File: config.mk
export PLATFORM = ihp-sg13g2
export DESIGN_NAME = td4x_cpu
export DESIGN_NICKNAME = d
export VERILOG_FILES = /design/src/rtl/td4x_cpu.sv
export SDC_FILE = /design/constraint.sdc
export NUM_CORES = 1
export LEC_CHECK = 0
export BUFFER_PORTS_ARGS = -buffer_cell sg13g2_buf_2
export CORE_MARGIN = 25
export CORE_UTILIZATION = 32
export CTS_BUF_LIST = sg13g2_buf_2
export DETAILED_ROUTE_END_ITERATION = 8
export PLACE_DENSITY = 0.58
export REMOVE_ABC_BUFFERS = 1
export SLEW_MARGIN = 40
export SYNTH_ARGS = -nofsm -noshare
export SYNTH_HDL_FRONTEND = slang
export SYNTH_SLANG_ARGS = --single-unit
export TNS_END_PERCENT = 1
File: constraint.sdc
create_clock -name clock -period 1.7 [get_ports clock]
set_input_delay 0.51 -clock clock [delete_from_list [all_inputs] [get_ports clock]]
set_output_delay 0.51 -clock clock [all_outputs]
set_load 0.02 [all_outputs]
File: src/rtl/td4x_cpu.sv
// td4x_cpu: parametrised TD4-style core with handshaked instruction fetch,
// zero/carry flags, conditional jumps, output strobe and an absorbing halt.
module td4x_cpu #(
  parameter int W      = 4,
  parameter int ADDR_W = 4
) (
  input  logic              clock,
  input  logic              reset,
  output logic [ADDR_W-1:0] address,
  output logic              fetch_req,
  input  logic [W+3:0]      data,
  input  logic              data_valid,
  input  logic [W-1:0]      io_in,
  output logic [W-1:0]      io_out,
  output logic              out_strobe,
  output logic              halted
);

  typedef enum logic [1:0] {IDLE, FETCH, EXEC, HALT} state_e;

  state_e            state_q, state_d;
  logic [W+3:0]      instr_q, instr_d;
  logic [W-1:0]      regA_q, regA_d;
  logic [W-1:0]      regB_q, regB_d;
  logic [W-1:0]      outReg_q, outReg_d;
  logic              cf_q, cf_d;
  logic              zf_q, zf_d;
  logic              strobe_q, strobe_d;
  logic [ADDR_W-1:0] ip_q, ip_d;

  logic [3:0]        opcode;
  logic [W-1:0]      imm;
  logic [ADDR_W-1:0] ipInc;
  logic [ADDR_W-1:0] jumpTarget;
  logic [W:0]        sumAImm;
  logic [W:0]        sumBImm;
  logic [W:0]        sumAB;
  logic [W-1:0]      diffAImm;

  assign opcode   = instr_q[W+3:W];
  assign imm      = instr_q[W-1:0];
  assign ipInc    = ip_q + ADDR_W'(1);
  assign sumAImm  = {1'b0, regA_q} + {1'b0, imm};
  assign sumBImm  = {1'b0, regB_q} + {1'b0, imm};
  assign sumAB    = {1'b0, regA_q} + {1'b0, regB_q};
  assign diffAImm = regA_q - imm;

  // Jump targets truncate the immediate, or zero-extend it for wide address spaces.
  if (ADDR_W <= W) begin : g_jumpTrunc
    assign jumpTarget = imm[ADDR_W-1:0];
  end else begin : g_jumpExt
    assign jumpTarget = {{(ADDR_W-W){1'b0}}, imm};
  end

  always_ff @(posedge clock or negedge reset) begin
    if (!reset) begin
      state_q  <= IDLE;
      instr_q  <= '0;
      regA_q   <= '0;
      regB_q   <= '0;
      outReg_q <= '0;
      cf_q     <= 1'b0;
      zf_q     <= 1'b0;
      strobe_q <= 1'b0;
      ip_q     <= '0;
    end else begin
      state_q  <= state_d;
      instr_q  <= instr_d;
      regA_q   <= regA_d;
      regB_q   <= regB_d;
      outReg_q <= outReg_d;
      cf_q     <= cf_d;
      zf_q     <= zf_d;
      strobe_q <= strobe_d;
      ip_q     <= ip_d;
    end
  end

  always_comb begin
    state_d  = state_q;
    instr_d  = instr_q;
    regA_d   = regA_q;
    regB_d   = regB_q;
    outReg_d = outReg_q;
    cf_d     = cf_q;
    zf_d     = zf_q;
    strobe_d = 1'b0;
    ip_d     = ip_q;

    case (state_q)
      IDLE: state_d = FETCH;
      FETCH: begin
        if (data_valid) begin
          instr_d = data;
          state_d = EXEC;
        end
      end
      EXEC: begin
        // Flags only survive one instruction, so every EXEC starts from cleared flags.
        state_d = FETCH;
        ip_d    = ipInc;
        cf_d    = 1'b0;
        zf_d    = 1'b0;
        case (opcode)
          4'b0000: begin
            regA_d = sumAImm[W-1:0];
            cf_d   = sumAImm[W];
            zf_d   = (sumAImm[W-1:0] == '0);
          end
          4'b0101: begin
            regB_d = sumBImm[W-1:0];
            cf_d   = sumBImm[W];
            zf_d   = (sumBImm[W-1:0] == '0);
          end
          4'b1101: begin
            regA_d = sumAB[W-1:0];
            cf_d   = sumAB[W];
            zf_d   = (sumAB[W-1:0] == '0);
          end
          4'b1000: begin
            regA_d = diffAImm;
            cf_d   = (imm > regA_q);
            zf_d   = (diffAImm == '0);
          end
          4'b0011: regA_d = imm;
          4'b0111: regB_d = imm;
          4'b0001: regA_d = regB_q;
          4'b0100: regB_d = regA_q;
          4'b0010: regA_d = io_in;
          4'b0110: regB_d = io_in;
          4'b1001: begin
            outReg_d = regB_q;
            strobe_d = 1'b1;
          end
          4'b1011: begin
            outReg_d = imm;
            strobe_d = 1'b1;
          end
          4'b1111: ip_d = jumpTarget;
          4'b1110: if (!cf_q) ip_d = jumpTarget;
          4'b1100: if (zf_q) ip_d = jumpTarget;
          4'b1010: begin
            ip_d    = ip_q;
            state_d = HALT;
          end
          default: ;
        endcase
      end
      HALT: ;
      default: state_d = IDLE;
    endcase
  end

  assign address    = ip_q;
  assign fetch_req  = (state_q == FETCH);
  assign io_out     = outReg_q;
  assign out_strobe = strobe_q;
  assign halted     = (state_q == HALT);

endmodule

Word-level counts from Yosys, hierarchy flattened:

Index checks and enable logic that the tools add are counted.
W data, S select, Z words.

* word-level logic and storage cells: 65
* input port bits: 15
* bits in registers: 29

* reduce and logical (&&, ||, !) cells: 17
* order comparisons: 1
* bitwise gates (word level): 1
* equality and inequality tests: 19
* muxes and demuxes: 13
* add/sub/neg operators: 5

Operators by type and width (count)
* $eq A4 B4 Y1 const B: 8
* $pmux W4 S4: 2
* $pmux W4 S6: 1
* $logic_not A4 Y1: 5
* $eq A4 B3 Y1 const B: 4
* $add A4 B4 Y5: 3
* $reduce_and A2 Y1: 6
* $eq A4 B2 Y1 const B: 2
* $mux W4: 2
* $pmux W1 S4: 2
* $pmux W4 S2: 1
* $pmux W2 S3: 1
* $reduce_bool A6 Y1: 1
* $add A4 B1 Y4 const B: 1
* $eq A2 B2 Y1 const B: 2
* $eq A4 B1 Y1 const B: 1
* $gt A4 B4 Y1: 1
* $mux W2: 2
* $reduce_bool A4 Y1: 1
* $sub A4 B4 Y4: 1
* $reduce_bool A3 Y1: 1
* $eq A2 B1 Y1 const B: 1
* $logic_not A2 Y1: 1
* $mux W1: 2
* 4 further kinds: 4

Depth between registers and ports, before layout:

Gate-level depths: netlist of the first run.

* depth after elaboration: 4
* depth in mapped cells: 8
* gate-level depth less buffers: 6

Worst setup path before layout of the first run:

Ideal clock, no wire load.

* path type: input-to-reg
* start: input data_valid
* end: register instr_q[7]
* slack: 0.485 ns
* stages: 4
* path buffers: 1
* arrival: 1.093 ns
* setup time: 0.122 ns
* cells stage by stage: nand2_1 nor2_1 buf_1 mux2_1

* cells in the longest elaborated chain, start to end: 1

RTL lines
* from (decl): RTL line 12 `input logic data_valid,`
* $reduce_and A2 Y1 (no source line)
* to (signal assigned): RTL line 68 `instr_q <= instr_d;`
* to (decl): RTL line 22 `logic [W+3:0] instr_q, instr_d;`

No other way between the ends.
A chain may end at the register's enable or synchronous reset.

Final worst setup path of the first run:

* start: register instr_q[1]
* end: register zf_q

* cells in the longest elaborated chain, start to end: 3

RTL lines
* $sub A4 B4 Y4 (tied with other cells): RTL line 46 `assign diffAImm = regA_q - imm;`
* $logic_not A4 Y1, on equally long branches: RTL line 123, 108, 113
* $pmux W1 S4 *: RTL line 104 `case (opcode)`
* to (signal assigned): RTL line 73 `zf_q <= zf_d;`
* to (decl): RTL line 27 `logic zf_q, zf_d;`

Mark *: on every way between the ends. The rest lies on a longest branch, timed or not.

==> results of run 1 <==
==> power by group through the flow <==
stage               combinational [mW]  sequential [mW]  clock, mW
floorplan                      0.00934            0.894          0
global placement                0.0338            0.893          0
detailed placement              0.0338            0.893          0
CTS                             0.0340            0.879      0.288
global route                    0.0378            0.878      0.318
finish                          0.0336            0.880      0.280
==> final cells by class <==
class / count / area, um^2
fillers: 887 / 8437
multi-input cells: 252 / 2518
flip-flops and latches: 29 / 1421
repair buffers: 59 / 491.7
inverters: 18 / 97.98
clock buffers: 9 / 81.65
clock inverters: 3 / 16.33
==> logic make-up (layout without fill, tap and decap cells) <==
group                     count (synthesis)  after routing
and+or+nand+nor                         127            127
AOI/OAI and AO/OA                        94             94
buffers and inverters                    41             89
DFF                                      29             29
xor gates and xnor gates                 19             19
muxes                                    12             12
==> how the worst max path moves through the flow <==
stage | from | to | slack (ns) | cells after the start
2_1_floorplan | regA_q[0] | zf_q | 0.43 | 6
3_3_place_gp | instr_q[0] | zf_q | 0.32 | 7
3_5_place_dp | instr_q[1] | zf_q | 0.30 | 7
4_1_cts | instr_q[1] | zf_q | 0.30 | 7
5_1_grt | instr_q[0] | zf_q | 0.19 | 7
6_report | instr_q[1] | zf_q | 0.31 | 7
==> state kept, by name, indices dropped and copies added (netlist names) <==
name,cells
instr_q,8
address,4
regA_q,4
zf_q,1
cf_q,1
io_out,4
state_q,2
out_strobe,1
regB_q,4
==> per-stage QoR <==
| step | setup WS [ns] | power (mW) |
|---|---|---|
| after global routing | 0.1858 | 1.233 |
| after floorplan | 0.4336 | 0.9029 |
| final | 0.3091 | 1.194 |
| after global placement | 0.3195 | 0.9268 |
| after detailed placement | 0.3031 | 0.9267 |
| after CTS | 0.3011 | 1.201 |
==> routing by layer <==
metal | part of all wire (%) | vias up | GRT usage, % | wire length [um]
Metal3 | 46 | 71 | 8.047 | 4393
Metal1 | - | 1226 | - | -
Metal5 | 0 | - | 0 | 0
Metal4 | 5.4 | 0 | 0.1438 | 510
Metal2 | 48 | 1052 | 10.86 | 4589
==> cells in the mapped netlist <==
library cell | n | area share [%]
a21oi_1 | 30 | 6.3
and3_1 | 1 | 0.30
nor3_1 | 5 | 1.1
and2_1 | 6 | 1.3
nor4_1 | 3 | 0.76
a21o_1 | 7 | 2.1
xor2_1 | 4 | 1.3
nor4_2 | 1 | 0.51
a22oi_1 | 12 | 3.0
inv_1 | 18 | 2.3
nand3_1 | 10 | 2.1
or3_1 | 2 | 0.59
nor2_2 | 1 | 0.25
buf_8 | 3 | 1.6
nand3b_1 | 2 | 0.59
nand2b_2 | 1 | 0.34
nand4_1 | 4 | 1.0
nor2_1 | 30 | 5.1
dfrbpq_1 | 29 | 33
xnor2_1 | 15 | 5.1
buf_2 | 9 | 1.9
buf_4 | 5 | 1.7
nand2b_1 | 13 | 2.7
o21ai_1 | 37 | 7.8
nand2_1 | 37 | 6.2
mux2_1 | 12 | 5.1
or2_1 | 5 | 1.1
buf_1 | 6 | 1.0
a221oi_1 | 8 | 2.7
nor2b_1 | 6 | 1.3
==> worst max-delay path, stage by stage (launching register included) <==
cell and delay, ns:
dfrbpq_1 0.29, buf_1 0.21, nor2_1 0.09, or3_1 0.17, a21oi_1 0.16, or3_1 0.12, nand4_1 0.15, a22oi_1 0.09
==> flow_summary.ini, run 1 <==
[run_status]
outcome = complete, no violations

[logic_synthesis]
synth_xor_area_share_pct = 6.406
synth_mux_area_share_pct = 5.057
syn-cell-area_um2 = 4306
yosys.cell_types.count = 30
synth_seq_cells = 29
netlist_instances = 322
synth_compound_area_share_pct = 21.90
yosys.area_share.simple_pct = 25.12
synth_comb_area_leader = simple AND/OR/NAND/NOR gates
avgSynthCellArea_um2 = 13.37
yosysWarnings = 1
ys_seq_area_share_pct = 33.00

[global_routing]
grt_overflow = 0
grt_pass1_wl_mm = 14.83
grt_pass1_vias = 2335
antenna_found_initial = 0
grt_max_degree = 9
grt_usage_pct = 4.689

[cells_and_area]
most-common-layout-cells = nand2_1 (37), o21ai_1 (37), buf_2 (35), buf_1 (32)
area_growth_pct = 7.459
final_area_um2 = 4627
drive_gt1_share_pct = 10.54
fin_cells = 370
utilization_pct = 35.42
antenna_cells = 0
fin_nets = 384

[floorplanning]
start_util_pct = 32.96
die_area_um2 = 27550
core_area_um2 = 13060
fp.dieW_um = 166.0
tapCellCount = 0
rows = 30
die_h_um = 166.0
ioPinCount = 26

[drt]
viasPerCell = 6.349
num_vias = 2349
firstDrtPassIters = 4
drc = 0
routedWlPerCell_um = 25.66
ant_nets = 0
wl_mm = 9.493
drt-initial-drc-count = 130

[worst_hold_path]
holdPathEnd = address[1]
hold_class = flip-flop to flip-flop
hold_path_depth = 2
min_from = address[1]

[pwr]
clkPwrFrac_pct = 23.5
power_switching_mw = 0.1898
cellPowerDensity_nw_per_um2 = 258.0
power_leakage_nw = 538.6
p_sw_share_pct = 15.90
comb_power_share_pct = 2.8
internal_power_mw = 1.003
ir_drop_uv = 3235
seqPwrFrac_pct = 73.7

[cts]
clock-sinks = 29
cts_setup_buffers = 0
cts_buffers = 9
cts_resized = 0
path_clk_slew_ns = 0.06
postCtsHoldBufs = 0
cts-htree-levels = 3
clockRootBuffer = buf_2
cts_tree = done
worstSkewPairLatency_ns = 0.25
clock_tree.buffer_depth = 2

[place]
dp_cells = 358
io_buffers = 25
hpwl_mm = 7.520
postPlaceCellArea_um2 = 4529
gp_congestion = 0.4804

[setup_path]
cp_max_fo = 8
cp-start-kind = flip-flop
worstSetupEndpointType = flip-flop
worstPathRequired_ns = 1.83
reg2reg_slack_ns = 0.31
r2r-start = instr_q[1]
crit_type = flip-flop to flip-flop
reg2reg_depth = 7
r2r-end = zf_q
cp_data_arrival_time_ns = 1.52

[timing]
drv_fanout = 0
tns_ns = 0
final_hold_viol_count = 0
setup_viol = 0
maxSlewViolCount = 0
worstMarginPinSlew_ns = 0.3408
finalCritPeriodShare_pct = 81.82
timing.final.crit_period_ns = 1.391
max_freq_mhz = 719.0
whs_ns = 0.2997
skew_ns = 0.01382
rsz0062_at_grt = false
slew_headroom_pct = 86.41

[run]
maxCapViolations = 0
Note: power is estimated with default switching activity, not from simulation.
==> run 2, diff against run 1 <==
Clock period 1.7 ns to 1.4 ns, I/O delays scaled along.
==> run 2 against run 1 <==
Net effect:
- first-iteration DRC count unchanged
- final cell count grew 4.1%
- final area rose by 2.3%
- sequential power rose by 22%
- via count increased by 2.7%
- count of clock-buffer cells in the layout unchanged
- non-clock buffer count up 15
- clock skew down 0.0014 ns
- clock power up 22%
- critical path depth fell by 1
- combinational power grew 23%
- flip-flop and latch count unchanged
- critical endpoint unchanged
- largest power group unchanged
==> flow_summary.ini, run 2 (same netlist as run 1, synthesis figures left out) <==
[timing]
drv_fanout = 0
finalCritPeriodShare_pct = 90.51
slew_headroom_pct = 87.30
timing.final.crit_period_ns = 1.267
rsz0062_at_grt = false
max_freq_mhz = 789.1
maxSlewViolCount = 0
tns_ns = 0
worstMarginPinSlew_ns = 0.3185
setup_viol = 0
setup_slack_ns = 0.1328
skew_ns = 0.01246
final_hold_viol_count = 0

[setup_path]
cp_max_fo = 7
reg2reg_depth = 6
crit_chain = buf_1 -> nand2_1 -> a21oi_1 -> or3_1 -> nand4_1 -> a22oi_1
critPathTopFamily = simple AND/OR/NAND/NOR gates
crit_start = instr_q[2]
cp-start-kind = flip-flop
r2r-start = instr_q[2]
crit_buf_inv = 1
worstSetupEndpointType = flip-flop
slowest_stage = dfrbpq_1
r2r-end = zf_q
worstPathRequired_ns = 1.53
reg2reg_slack_ns = 0.13
critical-path-max-stage-delay_ns = 0.30
crit_type = flip-flop to flip-flop
cp_data_arrival_time_ns = 1.39

[floorplanning]
tapCellCount = 0
core_area_um2 = 13060
die_h_um = 166.0
fp.dieW_um = 166.0
rows = 30
start_util_pct = 32.96
ioPinCount = 26
die_area_um2 = 27550

[global_routing]
grt_overflow = 0
metal2_usage_pct = 11.29
grt_usage_pct = 4.696
grt_pass1_vias = 2374
grt_pass1_wl_mm = 14.81
grtUsagemetal4_pct = 0.07987
antenna_found_initial = 0
busiest_layer = Metal2
grt_use_metal3_pct = 7.786
grt_max_degree = 9

[cts]
cts_resized = 0
cts_tree = done
clock_tree.buffer_depth = 2
cts-htree-levels = 3
clock-sinks = 29
postCtsHoldBufs = 0
path_clk_slew_ns = 0.06
clockRootBuffer = buf_2
worstSkewPairLatency_ns = 0.25
cts_buffers = 9
cts_setup_buffers = 0

[cells_and_area]
largest-register = instr_q
final_common_cell = buf_2
seq_area_um2 = 1421
fin_nets = 399
antenna_cells = 0
fillers = 903
multi_input_area_um2 = 2518
largest_reg_flops = 8
drive_gt1_share_pct = 11.69
most-common-layout-cells = buf_2 (42), buf_1 (41), nand2_1 (37), o21ai_1 (37)
area_growth_pct = 9.903

[place]
io_buffers = 25
gp_congestion = 0.4697
place_ws_ns = 0.1267
hpwl_mm = 7.705

[drt]
metal4_length_um = 331
ant_nets = 0
metal3_length_mm = 4.399
wl_mm = 9.579
num_vias = 2412
drc = 0
wl_metal2_mm = 4.849
viasPerCell = 6.265
routedWlPerCell_um = 24.88
firstDrtPassIters = 4
drt-initial-drc-count = 130

[worst_hold_path]
min_from = address[1]
hold_class = flip-flop to flip-flop
hold_path_depth = 2
holdPathEnd = address[1]

[pwr]
total_power_mw = 1.451
cellPowerDensity_nw_per_um2 = 306.7
power_leakage_nw = 530.2
ir_drop_uv = 2568

[run_status]
outcome = complete, no violations

[run]
maxCapViolations = 0
[run 2: power breakdown]
part | switching [mW] | internal, mW | total, mW
clock | 0.209 | 0.132 | 0.342
combinational | 0.0229 | 0.0183 | 0.0412
sequential | 0 | 1.07 | 1.07
total | 0.232 | 1.22 | 1.45
[run 2: worst min-delay path: stages, from the launching register on]
cell	delay, ns
dfrbpq_1	0.20
inv_1	0.03
a22oi_1	0.04
[run 2: worst max path at each step]
| stage | slack [ns] | cells past startpoint | end |
|---|---|---|---|
| detailed placement | 0.13 | 6 | zf_q |
| global route | 0.03 | 6 | zf_q |
| finish | 0.13 | 6 | zf_q |
| global placement | 0.09 | 6 | zf_q |
| floorplan | 0.13 | 6 | zf_q |
| CTS | 0.11 | 6 | zf_q |
[run 2: per-stage QoR]
stage | std cells | utilization [%] | hold WS, ns | cell area (um^2)
2_1_floorplan | 299 | - | 0.2755 | 4037
3_3_place_gp | 372 | 35.40 | 0.2848 | 4625
3_5_place_dp | 372 | 35.40 | 0.2892 | 4625
4_1_cts | 384 | 36.15 | 0.3054 | 4723
5_1_grt | 385 | 36.22 | 0.2891 | 4732
6_report | 385 | 36.22 | 0.3033 | 4732
[run 2: routing by layer]
metal	vias up	share of wire [%]
Metal1	1258	-
Metal3	51	46
Metal2	1103	51
Metal4	0	3.5
Metal5	-	0
[run 2: area by class of cell]
| type | count | share of cell area (%) |
|---|---|---|
| flip-flops and latches | 29 | 30.02 |
| clock buffers | 9 | 1.725 |
| multi-input cells | 252 | 53.22 |
| clock inverters | 3 | 0.3451 |
| repair buffers | 74 | 12.62 |
| inverters | 18 | 2.071 |
